--- config.mk ---
export PLATFORM = ihp-sg13g2
export DESIGN_NAME = vga_fb_arbiter
export DESIGN_NICKNAME = d
export VERILOG_FILES = /design/src/rtl/vga_fb_arbiter.sv
export SDC_FILE = /design/constraint.sdc
export NUM_CORES = 1
export LEC_CHECK = 0
export BUFFER_PORTS_ARGS = -buffer_cell sg13g2_buf_2
export CAP_MARGIN = 20
export CORE_ASPECT_RATIO = 1.5
export CORE_MARGIN = 25
export CORE_UTILIZATION = 54
export DETAILED_ROUTE_END_ITERATION = 16
export PLACE_DENSITY = 0.89
export SLEW_MARGIN = 0
export SYNTH_ARGS = -nofsm -noshare
export SYNTH_HDL_FRONTEND = slang
export SYNTH_SLANG_ARGS = --single-unit
--- constraint.sdc ---
create_clock -name clk -period 2.6 [get_ports clk]
set_input_delay 0.39 -clock clk [delete_from_list [all_inputs] [get_ports clk]]
set_output_delay 0.39 -clock clk [all_outputs]
set_load 0.05 [all_outputs]
--- src/rtl/vga_fb_arbiter.sv ---
// Pixel memory arbiter: display scanout reads take priority and host writes
// are queued in a FIFO and drained during blanking after a turnaround cycle.
module vga_fb_arbiter #(
    parameter int H_PIXELS   = 500,
    parameter int V_PIXELS   = 250,
    parameter int ADDR_W     = 17,
    parameter int DATA_W     = 8,
    parameter int FIFO_DEPTH = 4
) (
    input  logic              clk,
    input  logic              rst,
    input  logic              disp_ena,
    input  logic [9:0]        col,
    input  logic [8:0]        row,
    input  logic              wr_valid,
    output logic              wr_ready,
    input  logic [ADDR_W-1:0] wr_addr,
    input  logic [DATA_W-1:0] wr_data,
    output logic [ADDR_W-1:0] mem_addr,
    output logic              mem_we,
    output logic [DATA_W-1:0] mem_wdata,
    input  logic [DATA_W-1:0] mem_rdata,
    output logic [DATA_W-1:0] pixel_data,
    output logic              pixel_valid,
    output logic              err_oob,
    output logic [2:0]        fifo_level
);

    localparam int PW = $clog2(FIFO_DEPTH);
    localparam int unsigned NPIX = H_PIXELS * V_PIXELS;
    localparam logic [2:0] DEPTH_L = 3'(FIFO_DEPTH);

    typedef enum logic [1:0] {IDLE, SCAN, TURN, WRITE} state_t;

    state_t st, cur;

    logic [ADDR_W-1:0] fa [FIFO_DEPTH];
    logic [DATA_W-1:0] fd [FIFO_DEPTH];
    logic [PW-1:0]     rp, wp;
    logic [2:0]        lvl;
    logic              empty, accept, oob, push, pop;
    logic              disp_d;
    logic [ADDR_W-1:0] scan_addr;

    assign empty     = (lvl == 3'd0);
    assign wr_ready  = (lvl < DEPTH_L);
    assign accept    = wr_valid & wr_ready;
    assign oob       = (32'(wr_addr) >= NPIX);
    assign push      = accept & ~oob;
    assign pop       = (cur == WRITE);
    assign scan_addr = ADDR_W'(row) * ADDR_W'(H_PIXELS) + ADDR_W'(col);

    // State in effect for the current cycle; st holds the previous cycle's.
    always_comb begin
        cur = IDLE;
        unique case (st)
            SCAN: begin
                cur = disp_ena ? SCAN : TURN;
            end
            IDLE, TURN, WRITE: begin
                if (disp_ena)
                    cur = SCAN;
                else if (!empty)
                    cur = WRITE;
                else
                    cur = IDLE;
            end
            default: cur = IDLE;
        endcase
    end

    always_comb begin
        mem_we    = 1'b0;
        mem_addr  = '0;
        mem_wdata = '0;
        if (!rst) begin
            if (disp_ena) begin
                mem_addr = scan_addr;
            end else if (cur == WRITE) begin
                mem_we    = 1'b1;
                mem_addr  = fa[rp];
                mem_wdata = fd[rp];
            end
        end
    end

    always_ff @(posedge clk) begin
        if (push) begin
            fa[wp] <= wr_addr;
            fd[wp] <= wr_data;
        end
    end

    always_ff @(posedge clk or posedge rst) begin
        if (rst) begin
            st          <= IDLE;
            rp          <= '0;
            wp          <= '0;
            lvl         <= 3'd0;
            err_oob     <= 1'b0;
            disp_d      <= 1'b0;
            pixel_valid <= 1'b0;
            pixel_data  <= '0;
        end else begin
            st <= cur;
            if (push)
                wp <= wp + 1'b1;
            if (pop)
                rp <= rp + 1'b1;
            unique case ({push, pop})
                2'b10:   lvl <= lvl + 3'd1;
                2'b01:   lvl <= lvl - 3'd1;
                default: lvl <= lvl;
            endcase
            if (accept && oob)
                err_oob <= 1'b1;
            disp_d      <= disp_ena;
            pixel_valid <= disp_d;
            if (disp_d)
                pixel_data <= mem_rdata;
        end
    end

    assign fifo_level = lvl;

endmodule

==> results of run 1 <==
-- path summary, 6_finish.rpt --
kind | from | depth (start not counted) | to | slack (ns)
max in group asynchronous | rst | 4 | pixel_data[3]$_DFFE_PP0P_ | 1.68
hold reg to reg | disp_d$_DFF_PP0_ | 0 | pixel_valid$_DFF_PP0_ | 0.20
min in group asynchronous | rst | 2 | st[0]$_DFF_PP0_ | 0.40
hold / removal | disp_ena | 1 | disp_d$_DFF_PP0_ | 0.16
setup / recovery | row[4] | 17 | mem_addr[15] | -0.28
setup reg to reg | fifo_level[2]$_DFFE_PP0P_ | 8 | fa[1][10]$_DFFE_PP_ | 0.99
-- area by class of cell --
class / count / area, um^2
clock buffer: 49 / 1504
clock inverter: 8 / 43.55
fill: 926 / 6291
inverter: 19 / 108.9
multi-input combinational: 565 / 7437
sequential: 120 / 5879
tie: 100 / 725.8
timing repair buffer: 326 / 3181
-- synthesized netlist by cell type --
cell	n	area share [%]
sg13g2_a21o_1	15	1.4
sg13g2_buf_4	10	1.0
sg13g2_or4_1	3	0.31
sg13g2_or2_1	9	0.58
sg13g2_nand4_1	7	0.55
sg13g2_mux2_1	113	15
sg13g2_buf_1	39	2.0
sg13g2_a22oi_1	16	1.2
sg13g2_buf_16	2	0.65
sg13g2_a21oi_2	2	0.21
sg13g2_tiehi	1	0.052
sg13g2_xnor2_1	53	5.5
sg13g2_nand2b_1	15	0.97
sg13g2_nand3_1	21	1.4
sg13g2_and2_1	22	1.4
sg13g2_xor2_1	16	1.7
sg13g2_nand3b_1	4	0.36
sg13g2_nor2b_1	14	0.91
sg13g2_o21ai_1	61	4.0
sg13g2_dfrbpq_1	120	42
sg13g2_nand2_1	55	2.9
sg13g2_mux4_1	25	6.8
sg13g2_a21oi_1	35	2.3
sg13g2_nor3_2	1	0.12
sg13g2_nor2_1	38	2.0
sg13g2_and3_1	4	0.36
sg13g2_and4_1	2	0.21
sg13g2_buf_2	13	0.84
sg13g2_nor4_2	1	0.16
sg13g2_inv_1	19	0.74
sg13g2_or3_1	4	0.36
sg13g2_a221oi_1	10	1.0
sg13g2_nor4_1	5	0.39
sg13g2_nor3_1	14	0.91
-- registers in the layout, indices dropped and copies added (netlist names) --
register and cells:
fa 68, fd 32, wp 2, fifo_level 3
rp 2, err_oob 1, st 2, pixel_valid 1
pixel_data 8, disp_d 1
-- power by group through the flow --
stage          sequential [mW]  clock (mW)  combinational (mW)
6_report                  4.04        2.58                2.88
5_1_grt                   4.09        2.67                3.08
4_1_cts                   4.03        2.57                2.83
3_5_place_dp              4.00           0                2.65
3_3_place_gp              3.94           0                2.57
2_1_floorplan             3.90           0                2.01
-- stage by stage --
step	total power, mW	hold slack (ns)	utilization (%)	setup TNS, ns
final	9.501	0.1637	75.01	-1.408
after global routing	9.838	0.1356	75.01	-2.570
after CTS	9.432	0.1460	74.34	-1.290
after detailed placement	6.642	0.1944	66.05	-1.872
after global placement	6.517	0.1937	66.05	-1.579
after floorplan	5.907	0.1911	-	-0.8220
-- metal layers --
metal   track usage (%)  vias up  wire length [um]
Metal3            12.11      400             11590
Metal5                0        -                13
Metal4            1.381        4              2838
Metal2            30.27     3542             20110
Metal1                -     3584                 -
-- logic make-up (layout without fill, tap and decap cells) --
group	after synthesis	after routing
xor gates and xnor gates	69	69
DFF	120	120
buffers and inverters	83	402
muxes	138	138
other	1	100
AOI/OAI and AO/OA	139	139
and+or+nand+nor	219	219
-- timing repair --
action,4_1_cts,5_1_grt
endpoints found under the setup margin,7,7
pin swaps,41,30
setup buffers,23,8
resized for setup,48,12
==> key figures, run 1 <==
STA
  – Final cycle utilization of the critical path: 110.6%
  – Unrepaired setup endpoints after global routing: yes
  – Max-slew violation total from the final report: 0
  – Final Worst Setup Slack: -0.2763 ns
  – Endpoints failing setup: 7
  – Max Clk Rate: 347.7 MHz
  – Number of endpoints with negative hold slack in the final report: 0
  – Pins over their fanout limit: 1
  – Worst Clk Skew: 0.006190 ns
  – Actual transition at the worst max-transition pin: 0.4349 ns
  – Post-layout min period: 2.876 ns
  – Worst slew slack as a fraction of its limit: 82.66%

Power and ir drop
  – Peak VDD IR: 10.38 mV
  – Net switching power: 2.516 mW
  – Reg power frac: 42.5%
  – Internal Power: 6.984 mW
  – Clock power share: 27.1%
  – Switching share of power: 26.49%
  – Combinational fraction of design power: 30.4%
  – Static Leakage: 578.4 nW
  – Power per cell area: 503.3 nW/um^2

Setup path
  – Arrival time at the worst endpoint: 2.49 ns
  – Worst Path Required: 2.21 ns
  – Maximum fanout count along the critical path: 7
  – Stage delay of the slowest cell on the critical path: 0.21 ns
  – List of cells traversed by the critical path: buf_16 -> buf_16 -> xnor2_1 -> buf_2 -> buf_1 -> a21oi_1 -> nor4_1 -> nand2_1 -> nor4_1 -> a21o_1 -> o21ai_1 -> a221oi_1 -> or2_1 -> or4_1 -> mux2_1 -> or3_2 -> buf_8
  – CP max stage cell: sg13g2_nor4_1
  – Type of origin of the critical path: input pin
  – Kind of cell adding the most delay to the critical path: simple AND/OR/NAND/NOR gates
  – Number of buffers and inverters on the critical path: 5
  – Critical setup path kind: in2out
  – Element type at the critical path end: output pin

Routing
  – Wirelength, routed: 34.55 mm
  – DRC: 0
  – Post-DRT Antenna Nets: 0
  – DRC marker count from the first detailed-route iteration: 636
  – Routed wire length per instance: 29.11 um
  – Drt first pass iters: 6
  – Via Count: 7,530
  – Via-per-instance ratio: 6.344

Worst hold path
  – Path category of the worst min-delay check: in2reg

Place
  – GPL Wtd Cong: 0.4828
  – Cell count after placement: 1,100
  – Count of input and output buffers: 95
  – Placed instance area: 16,630 um^2
  – Worst setup slack before clock tree synthesis: -0.3616 ns
  – Detail Placement HPWL: 24.10 mm

Cells and area
  – Most frequent cells in the layout: sg13g2_buf_1 (177), sg13g2_dfrbpq_1 (120), sg13g2_buf_2 (117)
  – Finished Layout Cells: 1,187
  – Number of nets in the final layout: 1,237
  – Most frequent standard cell in the layout excluding fill and tap cells: sg13g2_buf_1
  – Ratio of cells with drive above 1 in the final layout: 18.87%
  – Area grow syn2layout: 35.13%
  – Number of diodes: 0
  – Final non-filler cell area: 18,880 um^2

Die
  – Well tap count: 0
  – Die Wd: 181.3 um
  – Initial cell density of the core: 55.51%
  – Die Y-Extent: 247.0 um
  – Core footprint: 25,170 um^2
  – Boundary pin count: 96
  – Number of standard-cell rows in the floorplan: 51
  – DIE AREA: 44,790 um^2

Clock tree
  – Hold-fix buffer count after cts: 0
  – Number of H-tree levels: 5
  – TritonCTS clock tree: done
  – Clock-pin slew on the worst setup and hold paths: 0.02 ns
  – TritonCTS Buffers: 49
  – CTS Root Buffer Type: sg13g2_buf_8
  – Clock Sink Count: 120
  – Number of buffers on the longest clock path: 3
  – Worst skew pair latency: 0.36 ns

GRT
  – Wire length of the first global-routing pass: 53.19 mm
  – Antenna violations before repair: 0
  – Global route overflow: 0
  – Largest net degree at the start of global routing: 17
  – Total global routing track utilization: 10.38%
  – Via count of the first global-routing pass: 7,407

Yosys
  – Simple logic cell fraction of the synthesized area: 13.82%
  – Synthesized area divided by synthesized cell count: 18.17 um^2
  – Synthesized area: 13,970 um^2
  – Yosys Warn Count: 1
  – Share of synthesized area occupied by flip-flops and latches: 42.08%
  – Distinct cells, synth: 34
  – Post-synthesis register bit count: 120
  – Share of the synthesized area in compound gates (AO/OA/AOI/OAI): 10.09%
  – Share of synthesized area spent on multiplexers: 21.49%
  – Count of mapped cells out of synthesis: 769
  – Main combinational cell family by area after synthesis: multiplexers
  – Fraction of synthesized cell area in xor and xnor cells: 7.169%

Run status
  – Outcome: finished, violations left
  – Failing checks: fanout limit, setup timing

Job
  – Number of max-cap violations: 0
No activity file was read; power rests on OpenSTA's default activity.
==> run 2, diff against run 1 <==
Settings changed: CORE_UTILIZATION 54 to 34, PLACE_DENSITY 0.89 to 0.63, TNS_END_PERCENT from default to 50.
==> run 2 against run 1 <==
  * Power fell by 1.1%
  * Cell count rose by 3.6%
  * Clock-buffer cell count did not move
  * The run still ends with fanout limit, setup timing unresolved
  * Via count fell by 8.8%
  * Hold slack got worse by 0.012 ns
  * Clock power fell by 2%
  * Core utilization fell by 27 points
  * Wire length fell by 7.7%
  * Critical path depth did not move
==> key figures, run 2 (synthesis results as in run 1) <==
Clock tree
  – Number of buffers on the longest clock path: 3
  – Hold-fix buffer count after cts: 0
  – Clock-pin slew on the worst setup and hold paths: 0.02 ns
  – TritonCTS clock tree: done
  – TritonCTS Buffers: 49
  – Clock Sink Count: 120
  – Worst skew pair latency: 0.37 ns
  – Number of H-tree levels: 5
  – CTS Root Buffer Type: sg13g2_buf_8

STA
  – Worst slew slack as a fraction of its limit: 84.76%
  – Actual transition at the worst max-transition pin: 0.3822 ns
  – Post-layout min period: 2.938 ns
  – Max Clk Rate: 340.4 MHz
  – Unrepaired setup endpoints after global routing: yes
  – Number of endpoints with negative hold slack in the final report: 0
  – Endpoints failing setup: 8
  – Final cycle utilization of the critical path: 113.0%
  – Pins over their fanout limit: 1
  – Max-slew violation total from the final report: 0
  – Final Worst Setup Slack: -0.3377 ns
  – Worst Clk Skew: 0.01081 ns

Die
  – DIE AREA: 64,280 um^2
  – Die Y-Extent: 298.3 um
  – Number of standard-cell rows in the floorplan: 65
  – Initial cell density of the core: 34.54%
  – Well tap count: 0
  – Core footprint: 40,450 um^2
  – Boundary pin count: 96
  – Die Wd: 215.5 um

Cells and area
  – Max FFs per register: 68
  – Number of fill cells in the layout: 2,362
  – Largest registers ranked by flip-flop count: fa x68, fd x32, pixel_data x8
  – Finished Layout Cells: 1,230
  – Number of nets in the final layout: 1,280
  – Ratio of cells with drive above 1 in the final layout: 21.38%
  – Final non-filler cell area: 19,600 um^2
  – Register containing the most flip-flops in the final layout: fa
  – Area grow syn2layout: 40.29%
  – Number of diodes: 0
  – Most frequent standard cell in the layout excluding fill and tap cells: sg13g2_buf_1
  – Most frequent cells in the layout: sg13g2_buf_1 (195), sg13g2_buf_2 (132), sg13g2_dfrbpq_1 (120)

Place
  – Count of input and output buffers: 95
  – Worst setup slack before clock tree synthesis: -0.4889 ns
  – GPL Wtd Cong: 0.5085
  – Cell count after placement: 1,123
  – Placed instance area: 16,810 um^2
  – Detail Placement HPWL: 24.93 mm

Setup path
  – Worst Path Required: 2.21 ns
  – Slack of the worst reg-to-reg path: 1.03 ns
  – Element type at the critical path end: output pin
  – Type of origin of the critical path: input pin
  – Worst flop-to-flop path endpoint: fa[3][13]$_DFFE_PP_
  – Worst reg2reg path startpoint: fifo_level[2]$_DFFE_PP0P_
  – Critical path startpoint: row[1]
  – Arrival time at the worst endpoint: 2.55 ns
  – Worst-case reg-to-reg path depth: 7
  – Maximum fanout count along the critical path: 6
  – Critical setup path kind: in2out

Routing
  – Drt first pass iters: 4
  – Routed wire length per instance: 25.92 um
  – DRC: 0
  – Via Count: 6,864
  – Wirelength, routed: 31.88 mm
  – Post-DRT Antenna Nets: 0
  – DRC marker count from the first detailed-route iteration: 389
  – Via-per-instance ratio: 5.580

Run status
  – Outcome: finished, violations left
  – Failing checks: fanout limit, setup timing

GRT
  – Antenna violations before repair: 0
  – Total global routing track utilization: 6.575%
  – Wire length of the first global-routing pass: 48.56 mm
  – Via count of the first global-routing pass: 7,092
  – Global route overflow: 0
  – Largest net degree at the start of global routing: 17

Power and ir drop
  – Static Leakage: 1445 nW
  – Total power of the final layout: 9.398 mW
  – Peak VDD IR: 5.405 mV
  – Power per cell area: 479.5 nW/um^2

Worst hold path
  – Number of cells traversed by the worst hold path: 1
  – Worst hold path startpoint: disp_ena
  – Worst hold endpoint: disp_d$_DFF_PP0_
  – Path category of the worst min-delay check: in2reg

Job
  – Number of max-cap violations: 0
-- run 2: changes by cell type in the layout (fill, tap and decap cells not counted), sizes merged --
cell,previous run,this run
buf,375,418
-- run 2: through the flow --
step	utilization, %	setup TNS [ns]	hold slack (ns)
after floorplan	-	-0.9081	0.1911
after global placement	41.57	-2.593	0.2731
after detailed placement	41.57	-2.509	0.2815
after CTS	46.68	-1.771	0.1360
after global routing	48.45	-3.268	0.1237
final	48.45	-1.554	0.1519
-- run 2: layout make-up --
cell class,count,area (um^2),area share (%)
Multi-Input combinational cell,565,7506,38.30
Sequential cell,120,5879,29.99
Tie cell,100,725.8,3.703
Clock inverter,8,43.55,0.2222
Timing Repair Buffer,369,3827,19.52
Inverter,19,114.3,0.5832
Clock buffer,49,1504,7.675
-- run 2: worst max-delay path, cell delays in order --
cell and delay (ns):
sg13g2_buf_8 0.07, sg13g2_and2_2 0.11, sg13g2_buf_2 0.10, sg13g2_o21ai_1 0.12
sg13g2_nand3b_1 0.14, sg13g2_or2_1 0.15, sg13g2_xnor2_1 0.11, sg13g2_xnor2_1 0.11
sg13g2_buf_2 0.09, sg13g2_buf_1 0.07, sg13g2_o21ai_1 0.12, sg13g2_a221oi_1 0.11
sg13g2_or2_1 0.16, sg13g2_or4_1 0.27, sg13g2_mux2_1 0.15, sg13g2_or3_2 0.17
sg13g2_buf_8 0.10
-- run 2: metal layers --
layer	global-route usage, %	wire (um)	up-vias
Metal5	0	5	-
Metal4	0.1547	861	2
Metal3	8.735	11490	134
Metal2	18.36	19520	3060
Metal1	-	-	3668
-- run 2: what timing repair did --
| item | 4_1_cts | 5_1_grt |
|---|---|---|
| endpoints found under the setup margin | 7 | 10 |
| pin swaps | 38 | 68 |
| gates resized for setup | 44 | 71 |
| setup buffers | 25 | 26 |
-- run 2: how the worst max path moves through the flow --
stage                               to  slack, ns  depth (start not counted)
after CTS                 mem_addr[15]      -0.34                         16
after floorplan           mem_addr[16]      -0.21                         14
after global placement    mem_addr[14]      -0.52                         19
final                     mem_addr[15]      -0.34                         17
after detailed placement  mem_addr[14]      -0.49                         19
after global routing      mem_addr[16]      -0.51                         19
-- run 2: power by group --
part           switching, mW  total (mW)  internal, mW
Combinational           1.30        2.90          1.60
Clock                  0.714        2.54          1.83
Sequential             0.328        3.96          3.63
